===== src/rtl/inv_mixcolumns_iter.sv =====
// Iterative AES InvMixColumns: latches a 128-bit state, transforms one column
// per cycle, then holds the result under a valid/ready handshake.
module inv_mixcolumns_iter (
    input  logic         clk,
    input  logic         rst_n,
    input  logic         in_valid,
    output logic         in_ready,
    input  logic [127:0] state,
    output logic         out_valid,
    input  logic         out_ready,
    output logic [127:0] outputstate
);

    typedef enum logic [1:0] {IDLE, BUSY, DONE} fsm_t;

    fsm_t         fsm_q, fsm_d;
    logic [127:0] data_q, data_d;
    logic [127:0] result_q, result_d;
    logic [1:0]   col_q, col_d;
    logic [31:0]  col_in, col_out;

    function automatic logic [7:0] xtime(input logic [7:0] b);
        xtime = {b[6:0], 1'b0} ^ (b[7] ? 8'h1b : 8'h00);
    endfunction

    // k selects which of b, 2b, 4b, 8b are XORed together (e.g. 4'hb = 8b^2b^b)
    function automatic logic [7:0] gmul(input logic [7:0] b, input logic [3:0] k);
        logic [7:0] x2, x4, x8;
        x2 = xtime(b);
        x4 = xtime(x2);
        x8 = xtime(x4);
        gmul = (k[3] ? x8 : 8'h00) ^ (k[2] ? x4 : 8'h00) ^
               (k[1] ? x2 : 8'h00) ^ (k[0] ? b : 8'h00);
    endfunction

    function automatic logic [31:0] inv_mix_col(input logic [31:0] s);
        logic [7:0] b0, b1, b2, b3;
        b0 = s[31:24];
        b1 = s[23:16];
        b2 = s[15:8];
        b3 = s[7:0];
        inv_mix_col[31:24] = gmul(b0, 4'he) ^ gmul(b1, 4'hb) ^ gmul(b2, 4'hd) ^ gmul(b3, 4'h9);
        inv_mix_col[23:16] = gmul(b0, 4'h9) ^ gmul(b1, 4'he) ^ gmul(b2, 4'hb) ^ gmul(b3, 4'hd);
        inv_mix_col[15:8]  = gmul(b0, 4'hd) ^ gmul(b1, 4'h9) ^ gmul(b2, 4'he) ^ gmul(b3, 4'hb);
        inv_mix_col[7:0]   = gmul(b0, 4'hb) ^ gmul(b1, 4'hd) ^ gmul(b2, 4'h9) ^ gmul(b3, 4'he);
    endfunction

    always_ff @(posedge clk or negedge rst_n) begin
        if (!rst_n) begin
            fsm_q    <= IDLE;
            data_q   <= '0;
            result_q <= '0;
            col_q    <= '0;
        end else begin
            fsm_q    <= fsm_d;
            data_q   <= data_d;
            result_q <= result_d;
            col_q    <= col_d;
        end
    end

    always_comb begin
        fsm_d = fsm_q;
        case (fsm_q)
            IDLE:    if (in_valid) fsm_d = BUSY;
            BUSY:    if (col_q == 2'd3) fsm_d = DONE;
            DONE:    if (out_ready) fsm_d = IDLE;
            default: fsm_d = IDLE;
        endcase
    end

    always_comb begin
        in_ready    = (fsm_q == IDLE);
        out_valid   = (fsm_q == DONE);
        outputstate = result_q;
    end

    always_comb begin
        col_in = '0;
        for (int unsigned c = 0; c < 4; c++) begin
            if (col_q == 2'(c)) col_in = data_q[127 - 32*c -: 32];
        end
        col_out = inv_mix_col(col_in);
    end

    // Only the active column is rewritten; the others keep their old contents
    always_comb begin
        data_d   = data_q;
        result_d = result_q;
        col_d    = col_q;
        if (fsm_q == IDLE && in_valid) begin
            data_d = state;
            col_d  = '0;
        end else if (fsm_q == BUSY) begin
            col_d = col_q + 2'd1;
            for (int unsigned c = 0; c < 4; c++) begin
                if (col_q == 2'(c)) result_d[127 - 32*c -: 32] = col_out;
            end
        end
    end

endmodule


===== config.mk =====
export PLATFORM = ihp-sg13g2
export DESIGN_NAME = inv_mixcolumns_iter
export DESIGN_NICKNAME = d
export VERILOG_FILES = /design/src/rtl/inv_mixcolumns_iter.sv
export SDC_FILE = /design/constraint.sdc
export NUM_CORES = 1
export LEC_CHECK = 0
export ABC_AREA = 1
export BUFFER_PORTS_ARGS = -buffer_cell sg13g2_buf_2
export CAP_MARGIN = 20
export CORE_AREA = 25 25 263 266
export DETAILED_ROUTE_END_ITERATION = 16
export DIE_AREA = 0 0 288 291
export PLACE_DENSITY_LB_ADDON = 0.08
export SLEW_MARGIN = 20
export SYNTH_ARGS = -nofsm -noshare
export SYNTH_HDL_FRONTEND = slang
export SYNTH_SLANG_ARGS = --single-unit

===== constraint.sdc =====
create_clock -name clk -period 2.4 [get_ports clk]
set_clock_uncertainty 0.15 [all_clocks]
set_input_delay 0.6 -clock clk [delete_from_list [all_inputs] [get_ports clk]]
set_output_delay 0.6 -clock clk [all_outputs]
set_load 0.02 [all_outputs]

===== ihp-sg13g2_excerpts/config.mk =====
# From ihp-sg13g2/config.mk (excerpt)
# A value set with ?= is a default, which the design's own settings replace.
export DONT_USE_CELLS += \
sg13g2_lgcp_1 \
sg13g2_sighold \
sg13g2_slgcp_1 \
sg13g2_dfrbp_2
export IO_PLACER_V ?= Metal2
export IO_PLACER_H ?= Metal3
export MIN_ROUTING_LAYER    ?= Metal2
export MAX_ROUTING_LAYER    ?= Metal5

===== ihp-sg13g2_excerpts/tech.lef =====
# From ihp-sg13g2/lef/sg13g2_tech.lef (excerpt)
LAYER Metal1
  TYPE ROUTING ;
  DIRECTION HORIZONTAL ;
  PITCH 0.42 ;
  WIDTH 0.16 ;
END Metal1
LAYER Metal2
  TYPE ROUTING ;
  DIRECTION VERTICAL ;
  PITCH 0.48 ;
  WIDTH 0.20 ;
END Metal2
LAYER Metal3
  TYPE ROUTING ;
  DIRECTION HORIZONTAL ;
  PITCH 0.42 ;
  WIDTH 0.20 ;
END Metal3
LAYER Metal4
  TYPE ROUTING ;
  DIRECTION VERTICAL ;
  PITCH 0.48 ;
  WIDTH 0.20 ;
END Metal4
LAYER Metal5
  TYPE ROUTING ;
  DIRECTION HORIZONTAL ;
  PITCH 0.42 ;
  WIDTH 0.20 ;
END Metal5
# From ihp-sg13g2/lef/sg13g2_stdcell.lef (excerpt)
SITE CoreSite
  CLASS CORE ;
  SIZE 0.48 BY 3.78 ;
END CoreSite

===== ihp-sg13g2_excerpts/setRC.tcl =====
# From ihp-sg13g2/setRC.tcl (excerpt)
# Resistance in kohm and capacitance in pF, per um of wire. Final timing uses extracted values instead.
set_layer_rc -layer Metal2 -resistance 2.53519E-03 -capacitance 1.69121E-04
set_layer_rc -layer Metal3 -resistance 1.54329E-03 -capacitance 1.82832E-04
set_layer_rc -layer Metal4 -resistance 6.31424E-04 -capacitance 1.66454E-04
set_layer_rc -layer Metal5 -resistance 6.84051E-04 -capacitance 8.57431E-05
set_wire_rc -signal -resistance 2.07259E-03 -capacitance 1.73072E-04
set_wire_rc -clock -resistance 2.48603E-03 -capacitance 1.44812E-04

===== ihp-sg13g2_excerpts/cells.lib =====
/* Parts of the Liberty data used for synthesis and timing (excerpt, values as in the source).
   Cells: for some kinds of gate, the type with the most instances after synthesis of the first run.
   It also covers part of the worst setup path after synthesis of the first run. Delay tables are
   given for some arcs of that path, cut to the rows and columns near its slews and loads. Where
   several tables fit an arc's edges, the slowest sets its delay; tables that set no delay on this
   path are left out. The other tables are samples, cut to their first index points. Other cells,
   attributes and tables are omitted. */
/* ihp-sg13g2/lib/sg13g2_stdcell_typ_1p20V_25C.lib */
library (sg13g2_stdcell_typ_1p20V_25C) {
  delay_model : table_lookup;
  capacitive_load_unit (1,pf);
  leakage_power_unit : "1pW";
  time_unit : "1ns";
  voltage_unit : "1V";
  nom_temperature : 25;
  nom_voltage : 1.2;
  operating_conditions (sg13g2_stdcell_typ_1p20V_25C) {
    process : 1;
    temperature : 25;
    voltage : 1.2;
  }
  lu_table_template (TIMING_DELAY_7x7ds1) {
    variable_1 : input_net_transition;
    variable_2 : total_output_net_capacitance;
  }
  power_lut_template (passive_POWER_7x1ds1) {
    variable_1 : input_transition_time;
  }
  cell (sg13g2_a21oi_1) {
    area : 9.072;
    pin (Y) {
      direction : "output";
      function : "!((A1*A2)+B1)";
      timing () {
        related_pin : "A1";
        timing_sense : negative_unate;
        timing_type : combinational;
        cell_fall (TIMING_DELAY_7x7ds1) {
          index_1 ("0.0186, 0.0966, 0.174");
          index_2 ("0.001, 0.0234");
          values ( \
            "0.0394872, 0.134277", \
            "0.0686326, 0.176287", \
            "0.0868663, 0.213236" \
          );
        }
      }
    }
    pin (A1) {
      direction : "input";
      capacitance : 0.00301392;
      rise_capacitance : 0.00298592;
      fall_capacitance : 0.00304192;
    }
    pin (A2) {
      direction : "input";
      capacitance : 0.00304949;
      rise_capacitance : 0.00309582;
      fall_capacitance : 0.00300316;
    }
    pin (B1) {
      direction : "input";
      capacitance : 0.00287829;
      rise_capacitance : 0.0029488;
      fall_capacitance : 0.00280779;
    }
  }
  cell (sg13g2_buf_16) {
    area : 45.36;
    pin (X) {
      direction : "output";
      function : "A";
      timing () {
        related_pin : "A";
        timing_sense : positive_unate;
        timing_type : combinational;
        cell_fall (TIMING_DELAY_7x7ds1) {
          index_1 ("0.0186, 0.0966");
          index_2 ("0.001, 0.3744");
          values ( \
            "0.0631229, 0.12956", \
            "0.100157, 0.167888" \
          );
        }
      }
    }
    pin (A) {
      direction : "input";
      capacitance : 0.0170499;
      rise_capacitance : 0.0173358;
      fall_capacitance : 0.016764;
    }
  }
  cell (sg13g2_dfrbpq_1) {
    area : 48.9888;
    cell_leakage_power : 510.516;
    pin (Q) {
      direction : "output";
      function : "IQ";
      timing () {
        related_pin : "CLK";
        timing_sense : non_unate;
        timing_type : rising_edge;
        cell_rise (TIMING_DELAY_7x7ds1) {
          index_1 ("0.0186, 0.0966");
          index_2 ("0.001, 0.0234, 0.039");
          values ( \
            "0.156312, 0.221556, 0.264872", \
            "0.193883, 0.259702, 0.303134" \
          );
        }
      }
    }
    pin (CLK) {
      direction : "input";
      capacitance : 0.00276968;
      rise_capacitance : 0.00296935;
      fall_capacitance : 0.00253673;
      internal_power () {
        rise_power (passive_POWER_7x1ds1) {
          index_1 ("0.0186, 0.0966");
          values ( \
            "0.0110468, 0.0106605" \
          );
        }
      }
    }
    pin (D) {
      direction : "input";
      capacitance : 0.00141962;
      rise_capacitance : 0.00140953;
      fall_capacitance : 0.00142972;
    }
    pin (RESET_B) {
      direction : "input";
      capacitance : 0.00508666;
      rise_capacitance : 0.00509659;
      fall_capacitance : 0.00507838;
    }
    ff (IQ,IQN) {
      clear : "RESET_B'";
      clocked_on : "CLK";
      next_state : "D";
    }
  }
  cell (sg13g2_nand2_1) {
    area : 7.2576;
    cell_leakage_power : 81.2456;
    pin (Y) {
      direction : "output";
      function : "!(A*B)";
    }
    pin (A) {
      direction : "input";
      capacitance : 0.00288593;
      rise_capacitance : 0.00292764;
      fall_capacitance : 0.00284422;
    }
    pin (B) {
      direction : "input";
      capacitance : 0.00297812;
      rise_capacitance : 0.00309603;
      fall_capacitance : 0.0028602;
    }
  }
  cell (sg13g2_nor2_1) {
    area : 7.2576;
    cell_leakage_power : 82.9235;
    pin (Y) {
      direction : "output";
      function : "!(A+B)";
    }
    pin (A) {
      direction : "input";
      capacitance : 0.00304068;
      rise_capacitance : 0.00301218;
      fall_capacitance : 0.00306918;
    }
    pin (B) {
      direction : "input";
      capacitance : 0.00291906;
      rise_capacitance : 0.00299277;
      fall_capacitance : 0.00284534;
    }
  }
  cell (sg13g2_nor2_2) {
    area : 10.8864;
    pin (Y) {
      direction : "output";
      function : "!(A+B)";
      timing () {
        related_pin : "A";
        timing_sense : negative_unate;
        timing_type : combinational;
        cell_fall (TIMING_DELAY_7x7ds1) {
          index_1 ("0.0186, 0.0966, 0.174");
          index_2 ("0.001, 0.0234, 0.039");
          values ( \
            "0.0236448, 0.0508169, 0.0683908", \
            "0.0488899, 0.091966, 0.11369", \
            "0.0630889, 0.119788, 0.147083" \
          );
        }
      }
    }
    pin (A) {
      direction : "input";
      capacitance : 0.00580332;
      rise_capacitance : 0.0057576;
      fall_capacitance : 0.00584904;
    }
    pin (B) {
      direction : "input";
      capacitance : 0.00560432;
      rise_capacitance : 0.00575112;
      fall_capacitance : 0.00545751;
    }
  }
  cell (sg13g2_o21ai_1) {
    area : 9.072;
    pin (Y) {
      direction : "output";
      function : "!((A1+A2)*B1)";
      timing () {
        related_pin : "B1";
        timing_sense : negative_unate;
        timing_type : combinational;
        when : "(!A1 * A2)";
        cell_fall (TIMING_DELAY_7x7ds1) {
          index_1 ("0.0186, 0.0966, 0.174");
          index_2 ("0.001, 0.0234");
          values ( \
            "0.0305325, 0.125421", \
            "0.0513187, 0.164905", \
            "0.0623565, 0.198658" \
          );
        }
      }
    }
    pin (A1) {
      direction : "input";
      capacitance : 0.00337155;
      rise_capacitance : 0.00346418;
      fall_capacitance : 0.00327892;
    }
    pin (A2) {
      direction : "input";
      capacitance : 0.0033406;
      rise_capacitance : 0.00352754;
      fall_capacitance : 0.00315366;
    }
    pin (B1) {
      direction : "input";
      capacitance : 0.00320963;
      rise_capacitance : 0.00329962;
      fall_capacitance : 0.00311964;
    }
  }
  cell (sg13g2_xnor2_1) {
    area : 14.5152;
    cell_leakage_power : 194.767;
    pin (Y) {
      direction : "output";
      function : "!(A^B)";
    }
    pin (A) {
      direction : "input";
      capacitance : 0.00562179;
      rise_capacitance : 0.00565498;
      fall_capacitance : 0.0055886;
    }
    pin (B) {
      direction : "input";
      capacitance : 0.00508831;
      rise_capacitance : 0.00510961;
      fall_capacitance : 0.00506701;
    }
  }
}

# The excerpt's cells in the synthesized netlist of the first run
synth_cell_usage:
  columns: ["lib_cell", "count", "area_um2"]
  rows:
  - ["nand2_1", 319, 2315.2]
  - ["dfrbpq_1", 260, 12737.1]
  - ["xnor2_1", 181, 2627.3]
  - ["nor2_1", 154, 1117.7]
  - ["a21oi_1", 116, 1052.4]
  - ["o21ai_1", 32, 290.3]
  - ["nor2_2", 12, 130.6]
  - ["buf_16", 2, 90.7]
  - ["other types (17)", 446, 4798.9]
  - ["all cells", 1522, 25160.1]

# Worst setup path after synthesis of the first run, arc by arc
# OpenSTA, ideal clock, no wires.
synth_path_start:
  path_kind: "reg2reg"
  launch_clock_arrival_ns: 0.0000
synth_path_arcs:
  columns: ["lib_cell", "arc", "edge_in_out", "in_slew_ns", "output_load_pF", "cell_delay_ns", "t_out_ns"]
  rows:
  - ["dfrbpq_1", "CLK->Q", "rise->rise", 0.0000, 0.0261, 0.2200, 0.2200]
  - ["buf_16", "A->X", "rise->rise", 0.1140, 0.0352, 0.1060, 0.3260]
  - ["nor2_2", "A->Y", "rise->fall", 0.0271, 0.0226, 0.0543, 0.3804]
  - ["buf_8", "A->X", "fall->fall", 0.0562, 0.0424, 0.0956, 0.4760]
  - ["buf_16", "A->X", "fall->fall", 0.0324, 0.0320, 0.0752, 0.5512]
  - ["nand2_2", "A->Y", "fall->rise", 0.0224, 0.0033, 0.0247, 0.5760]
  - ["o21ai_1", "B1->Y", "rise->fall", 0.0234, 0.0058, 0.0526, 0.6286]
  - ["nor2_2", "A->Y", "fall->rise", 0.0554, 0.0322, 0.1465, 0.7751]
  - ["xor2_1", "B->X", "rise->rise", 0.1507, 0.0326, 0.3044, 1.0795]
  - ["xnor2_1", "B->Y", "rise->rise", 0.2954, 0.0154, 0.2314, 1.3109]
  - ["xnor2_1", "B->Y", "rise->rise", 0.1956, 0.0051, 0.1386, 1.4495]
  - ["xnor2_1", "B->Y", "rise->rise", 0.1002, 0.0051, 0.1139, 1.5634]
  - ["xnor2_1", "B->Y", "rise->rise", 0.0842, 0.0119, 0.1391, 1.7025]
  - ["a21oi_1", "A1->Y", "rise->fall", 0.1338, 0.0014, 0.0796, 1.7822]
synth_capture:
  arrival_time_ns: 1.7822
  required_time_ns: 2.1214
  setup_slack_ns: 0.3392

==> impl_metrics.toml, run 1 <==
[route]
first_pass_iters = 5
vias_per_cell = 5.73
wl_metal3_um = 30400
metal4_length_um = 1400
wl_um = 63500
drcViolationCount = 0
drt_iter0_drc = 537
ant_nets = 0
wl_metal2_um = 31700
wl_per_cell_um = 30.8
via_count = 11800

[global_route]
grt_pass1_wl_um = 93200
grt_max_degree = 9
grt_overflow = 0
grt_pass1_vias = 12500
grt_usage = 0.0972
antenna_found_initial = 0

[synth]
ys_seq_area_frac = 0.506
synth_nets = 1654
synthCells = 1522
syn_area_um2 = 25200
synth_seq_cells = 260
yosys.cell_types.count = 25
synthTopCellsByArea = "dfrbpq_1 (51%), xnor2_1 (10%), nand2_1 (9.2%)"
synth.largest_area_cell = "dfrbpq_1"
syn_avg_cell_area_um2 = 16.5
synth.top_cell.area_share = 0.506
yosys_warnings = 1

[critical_path]
reg2regPathDepth = 16
cp-startpoint = "col_q[0]"
critPathLaunchType = "flip-flop"
worstReg2RegEnd = "outputstate[91]"
end_kind = "flip-flop"
critPathMaxFanout = 7
r2r_start = "col_q[0]"
crit_type = "reg -> reg"
regToRegSetupSlack_ns = 0.13
cp.required_ns = 2.44
crit_path_cell_trace = "buf_1, buf_2, nand3_1, nand2_1, inv_1, nand2_1, buf_1, xnor2_1, xnor2_1, xnor2_1, xnor2_1, buf_2, inv_1, nand2_1, nand3_1, nand2_1"
crit_arrival_ns = 2.31
cpPeakStageDelay_ns = 0.24
critPathSlowestCell = "dfrbpq_1"
crit_end = "outputstate[91]"

[timing]
setup_ws_ns = 0.132
final.min_clock_period_ns = 2.27
hold_viol = 0
relSlewSlack = 0.807
drv_fanout = 0
tightest_slew_ns = 0.485
fmax_mhz = 441
hold_ws_ns = 0.139
slew_violations = 0
post-route-period-util = 0.945
finalSetupViolCount = 0

[cts]
clockBufferDepth = 3
clk_latency_ns = 0.31
htree_levels = 3
cts_root_buffer = "buf_8"
cts_tree = "built"
cts_made_buffers = 42
cts_hold_buf = 0
clkTransAtPathRegs_ns = 0.03
clkSinkCount = 260

[die]
nWellTaps = 0
die_area_um2 = 83800
rows = 63
die_w_um = 288
core_um2 = 56500
ios = 262
initial_core_util = 0.446
die_h_um = 291

[finish]
utilization = 0.558
drive_gt1_frac = 0.209
fillerInstances = 3163
final_cell_mix = "nand2_1 (303), buf_2 (301), dfrbpq_1 (259), buf_1 (226), xnor2_1 (181)"
mostFrequentLayoutCell = "nand2_1"
fin_cells = 2062
syn_to_final_growth_pct = 25.3
diodes = 0
nets = 2188

[place]
numPortBuffers = 261
routabilityCongestion = 0.544
dp_worst_setup_slack_ns = 0.00353
dp_hpwl_um = 52900
placed_cells = 1977

[worst_hold_path]
hp-class = "reg -> reg"

[status]
outcome = "completed"

[run]
drv_cap = 0
[layer usage]
metal	vias to the layer above	part of all wire	global-route usage
Metal5	-	0.00011	0
Metal4	2	0.022	0.000406
Metal3	182	0.48	0.168
Metal2	5452	0.50	0.226
Metal1	6180	-	-
[sequential cells by signal (all words and copies together), names as in the netlist]
name and count:
data_q 128, fsm_q 2, col_q 2, outputstate 128
[layout make-up]
class	instances	area (µm²)	share of cell area
timing repair buffer	553	4880	0.155
multi-input combinational	1108	11400	0.360
clock inverter	1	10.9	0.000345
sequential	260	12700	0.404
clock buffer	49	2030	0.0643
inverter	91	504	0.0160
[kinds of logic after synthesis]
group	after synthesis	share of synthesized area
xor+xnor	199	0.115
buf+inv	154	0.0465
mux	101	0.0728
compound gates	154	0.0560
flops	260	0.506
simple gates	654	0.204
[worst max-delay path: cells and delay by family (launching register included)]
family	cells	cell delay, ns
buf+inv	6	0.64
xor+xnor	4	0.63
simple gates	6	0.49
flops	1	0.24
[metrics by stage]
step / instance area [µm²] / TNS, ns
after detailed placement: 29000 / 0
after CTS: 31000 / 0
after global routing: 31500 / -0.177
final: 31500 / 0
after floorplan: 25200 / 0
after global placement: 29000 / 0
[worst min path at each step]
| stage | from | cells after the start | endpoint |
|---|---|---|---|
| global route | outputstate[35] | 2 | outputstate[35] |
| CTS | outputstate[92] | 2 | outputstate[92] |
| floorplan | data_q[8] | 2 | data_q[8] |
| finish | outputstate[123] | 2 | outputstate[123] |
| detailed placement | outputstate[92] | 2 | outputstate[92] |
| global placement | data_q[41] | 2 | data_q[41] |
[cells in the mapped netlist, drive strengths merged]
| cell type | n |
|---|---|
| mux2 | 101 |
| inv | 91 |
| a22oi | 6 |
| dfrbpq | 260 |
| nor2 | 166 |
| nand2 | 329 |
| a21oi | 116 |
| nand3 | 113 |
| o21ai | 32 |
| nand4 | 1 |
| nor2b | 17 |
| nand3b | 2 |
| xnor2 | 181 |
| nand2b | 25 |
| buf | 63 |
| nor3 | 1 |
| xor2 | 18 |
[timing repair]
item                       CTS  global route
gates resized for setup      0            40
setup endpoints to repair    0           100
setup buffers                0            35
Power of run 1 is left out: the tool's default activity adds up to more than one toggle a clock period on the data nets, which glitch-free logic cannot reach.
==> run 2: changes to the inputs <==
- CORE_AREA: 25 25 263 266 -> 25 25 277 280
- DIE_AREA: 0 0 288 291 -> 0 0 302 305
- RECOVER_POWER: not set -> 50
==> impl_metrics.toml, run 2 (same netlist as run 1, synthesis figures left out) <==
[global_route]
grt_overflow = 0
grt_max_degree = 9
antenna_found_initial = 0
grt_pass1_vias = 12600
grt_pass1_wl_um = 94400
grt_usage = 0.0908

[timing]
drv_fanout = 0
final.min_clock_period_ns = 2.26
fmax_mhz = 442
finalSetupViolCount = 0
slew_violations = 0
hold_viol = 0
relSlewSlack = 0.851
tightest_slew_ns = 0.374
post-route-period-util = 0.942

[place]
numPortBuffers = 261
routabilityCongestion = 0.540
dp_hpwl_um = 53700
placed_cells = 1955

[die]
nWellTaps = 0
initial_core_util = 0.395
ios = 262
core_um2 = 63700
die_w_um = 302
die_h_um = 305
rows = 67
die_area_um2 = 92100

[worst_hold_path]
hold_end = "outputstate[5]"
worstHoldPathCells = 2
hp-class = "reg -> reg"
min_from = "outputstate[5]"

[finish]
fin_cells = 2039
syn_to_final_growth_pct = 23.7
mostFrequentLayoutCell = "nand2_1"
drive_gt1_frac = 0.180
final_cell_mix = "nand2_1 (305), buf_1 (264), dfrbpq_1 (259), buf_2 (248), xnor2_1 (181)"
nets = 2165
fillerInstances = 3796
diodes = 0

[critical_path]
regToRegSetupSlack_ns = 0.14
cp.required_ns = 2.42
reg2regPathDepth = 11
critPathMaxFanout = 8
crit_arrival_ns = 2.28
r2r_start = "col_q[0]"
critPathLaunchType = "flip-flop"
crit_type = "reg -> reg"
worstReg2RegEnd = "outputstate[126]"
end_kind = "flip-flop"

[route]
drcViolationCount = 0
wl_metal3_um = 31300
wl_metal2_um = 32300
via_count = 11700
wl_per_cell_um = 31.7
vias_per_cell = 5.75
drt_iter0_drc = 597
first_pass_iters = 5
ant_nets = 0
metal4_length_um = 1100
wl_um = 64700

[cts]
cts_root_buffer = "buf_8"
cts_hold_buf = 0
cts_made_buffers = 42
clockBufferDepth = 3
clk_latency_ns = 0.31
clkTransAtPathRegs_ns = 0.03
cts_tree = "built"
htree_levels = 3
clkSinkCount = 260

[run]
drv_cap = 0

[status]
outcome = "completed"
## run 2: cell count changes in the layout (fill, tap and decap cells not counted), moves of 2 or more
cell     delta
buf_2      -53
buf_1      +38
buf_8       -7
nor2_1      +3
nor2_2      -3
nand2_1     +2
nand2_2     -2
## run 2: worst max-delay path by stage
stage          cells past startpoint      from  slack [ns]          endpoint
6_report                          11  col_q[0]        0.14  outputstate[126]
5_1_grt                           19  col_q[0]       -0.02   outputstate[13]
4_1_cts                           13  col_q[1]        0.01    outputstate[5]
3_5_place_dp                      13  col_q[1]       -0.04    outputstate[5]
3_3_place_gp                      13  col_q[1]       -0.03    outputstate[5]
2_1_floorplan                     13  col_q[1]        0.34  outputstate[102]
## run 2: metal layers
metal,GRT usage,vias up,share of wire
Metal3,0.160,145,0.48
Metal2,0.206,5439,0.50
Metal1,-,6141,-
Metal5,0,-,0
Metal4,0.00111,0,0.017
## run 2: what timing repair did
action	4_1_cts	5_1_grt
setup buffers	1	34
pin swaps	1	22
endpoints found under the setup margin	8	105
resized for setup	1	31
## run 2: stage by stage
step	hold WS, ns	setup slack (ns)	util	setup TNS, ns	area (µm²)
floorplan	0.116	0.339	-	0	25200
global placement	0.135	-0.0302	0.452	-0.0818	28800
detailed placement	0.135	-0.0438	0.452	-0.197	28800
CTS	0.143	0.0138	0.484	0	30800
global route	0.151	-0.0164	0.489	-0.0833	31100
finish	0.138	0.139	0.489	0	31100
## run 2: final cells by class
cell class / count / area [µm²] / share of cell area
inverter: 91 / 504 / 0.0162
clock buffer: 49 / 2030 / 0.0651
sequential: 260 / 12700 / 0.409
multi-input combinational: 1108 / 11300 / 0.365
clock inverter: 1 / 10.9 / 0.000350
timing repair buffer: 530 / 4500 / 0.145
## run 2: critical path: stages (launching register included)
cell	delay (ns)
dfrbpq_1	0.24
nor2_2	0.07
buf_8	0.10
buf_2	0.12
a22oi_1	0.20
nand2_2	0.21
xnor2_1	0.25
xnor2_1	0.15
xnor2_1	0.12
xnor2_1	0.14
xnor2_1	0.27
a21oi_1	0.11
Power of run 2 is left out for the same reason.
==> run 3: changes to the inputs <==
- clock period: 2.4 -> 2.7 ns (I/O delays scaled with it)
==> impl_metrics.toml, run 3 (same netlist as run 1, synthesis figures left out) <==
[status]
outcome = "completed"

[die]
die_w_um = 302
core_um2 = 63700
ios = 262
die_area_um2 = 92100
rows = 67
die_h_um = 305
initial_core_util = 0.395
nWellTaps = 0

[timing]
tightest_slew_ns = 0.363
relSlewSlack = 0.855
final.min_clock_period_ns = 2.46
timing.setup.tns_ns = 0
post-route-period-util = 0.912
rsz0062_at_grt = "no"
drv_fanout = 0
fmax_mhz = 406
finalSetupViolCount = 0
hold_viol = 0
slew_violations = 0

[route]
via_count = 11500
wl_um = 64400
drt_iter0_drc = 524
vias_per_cell = 5.81
ant_nets = 0
drcViolationCount = 0
first_pass_iters = 4
wl_per_cell_um = 32.6

[finish]
final_cell_mix = "nand2_1 (312), dfrbpq_1 (260), buf_1 (228), buf_2 (223), xnor2_1 (181)"
drive_gt1_frac = 0.164
diodes = 0
nets = 2099
syn_to_final_growth_pct = 21.2
fillerInstances = 3837
mostFrequentLayoutCell = "nand2_1"

[critical_path]
end_kind = "flip-flop"
critPathMaxFanout = 8
cp.required_ns = 2.74
crit_type = "reg -> reg"
regToRegSetupSlack_ns = 0.24
crit_arrival_ns = 2.50
critPathLaunchType = "flip-flop"
crit_path_cell_trace = "buf_1, nand2_2, buf_2, nor2_1, nor2_1, nand2_1, nand2_1, nand2_1, buf_1, nand2_1, nand2_1, nand2_1, nand2_1, nand2_1, nand3_1, nand2_1, nand2b_1, nand3_1, nand2_1"
cpPeakStageDelay_ns = 0.25
critPathSlowestCell = "dfrbpq_1"
crit_top_cell = "nand2_1"

[place]
dp_hpwl_um = 54100
numPortBuffers = 261
routabilityCongestion = 0.538

[global_route]
grt_usage = 0.0906
grt_max_degree = 9
antenna_found_initial = 0
grt_overflow = 0
grt_pass1_vias = 12400
grt_pass1_wl_um = 94100

[cts]
cts_made_buffers = 42
cts_tree = "built"
clkSinkCount = 260
cts_root_buffer = "buf_8"
cts_hold_buf = 0
clk_latency_ns = 0.31
clockBufferDepth = 3
htree_levels = 3
clkTransAtPathRegs_ns = 0.03

[run]
drv_cap = 0

[worst_hold_path]
hp-class = "reg -> reg"
==> run 3: cell types whose count changed in the layout (fill, tap and decap cells not counted), moves of 3 or more <==
cell / delta
buf_1: -36
nand2_1: +7
buf_4: -3
nand2_2: -7
buf_2: -25
==> run 3: critical path: cells and delay by family (launching register included) <==
kind / cells / cell delay [ns]
buf+inv: 3 / 0.44
flops: 1 / 0.25
simple gates: 16 / 1.50
==> run 3: area by class of cell <==
class / count / area (µm²) / area share
sequential: 260 / 12700 / 0.418
clock buffer: 49 / 2030 / 0.0664
timing repair buffer: 464 / 3920 / 0.129
inverter: 91 / 504 / 0.0165
clock inverter: 1 / 10.9 / 0.000357
multi-input combinational: 1108 / 11300 / 0.371
==> run 3: worst paths after layout <==
| kind | cells past startpoint | start | end |
|---|---|---|---|
| max | 19 | col_q[0] | outputstate[52] |
| min | 2 | outputstate[60] | outputstate[60] |
| max reg2reg | 19 | col_q[0] | outputstate[52] |
| min reg2reg | 2 | outputstate[60] | outputstate[60] |
| max in group asynchronous | 4 | rst_n | data_q[46] |
| min in group asynchronous | 1 | rst_n | outputstate[51] |
==> run 3: repair_timing <==
action | 4_1_cts | 5_1_grt
endpoints found under the setup margin | 0 | 81
setup buffers | 0 | 12
endpoints found under the hold margin | 0 | 0
resized for setup | 0 | 15
==> run 3: per-stage QoR <==
step	util	cells	setup slack (ns)	hold WS (ns)	area, µm²
after floorplan	-	1522	0.639	0.116	25200
after global placement	0.446	1910	0.0722	0.132	28400
after detailed placement	0.446	1911	0.0495	0.133	28400
after CTS	0.478	1961	0.0527	0.141	30400
after global routing	0.479	1973	0.0145	0.160	30500
final	0.479	1973	0.238	0.138	30500
==> run 3: metal layers <==
metal / track usage / up-vias / wire length [µm]
Metal5: 0 / - / 20
Metal4: 0.00148 / 4 / 1290
Metal3: 0.160 / 168 / 31400
Metal2: 0.204 / 5275 / 31700
Metal1: - / 6015 / -
Power of run 3 is left out for the same reason.
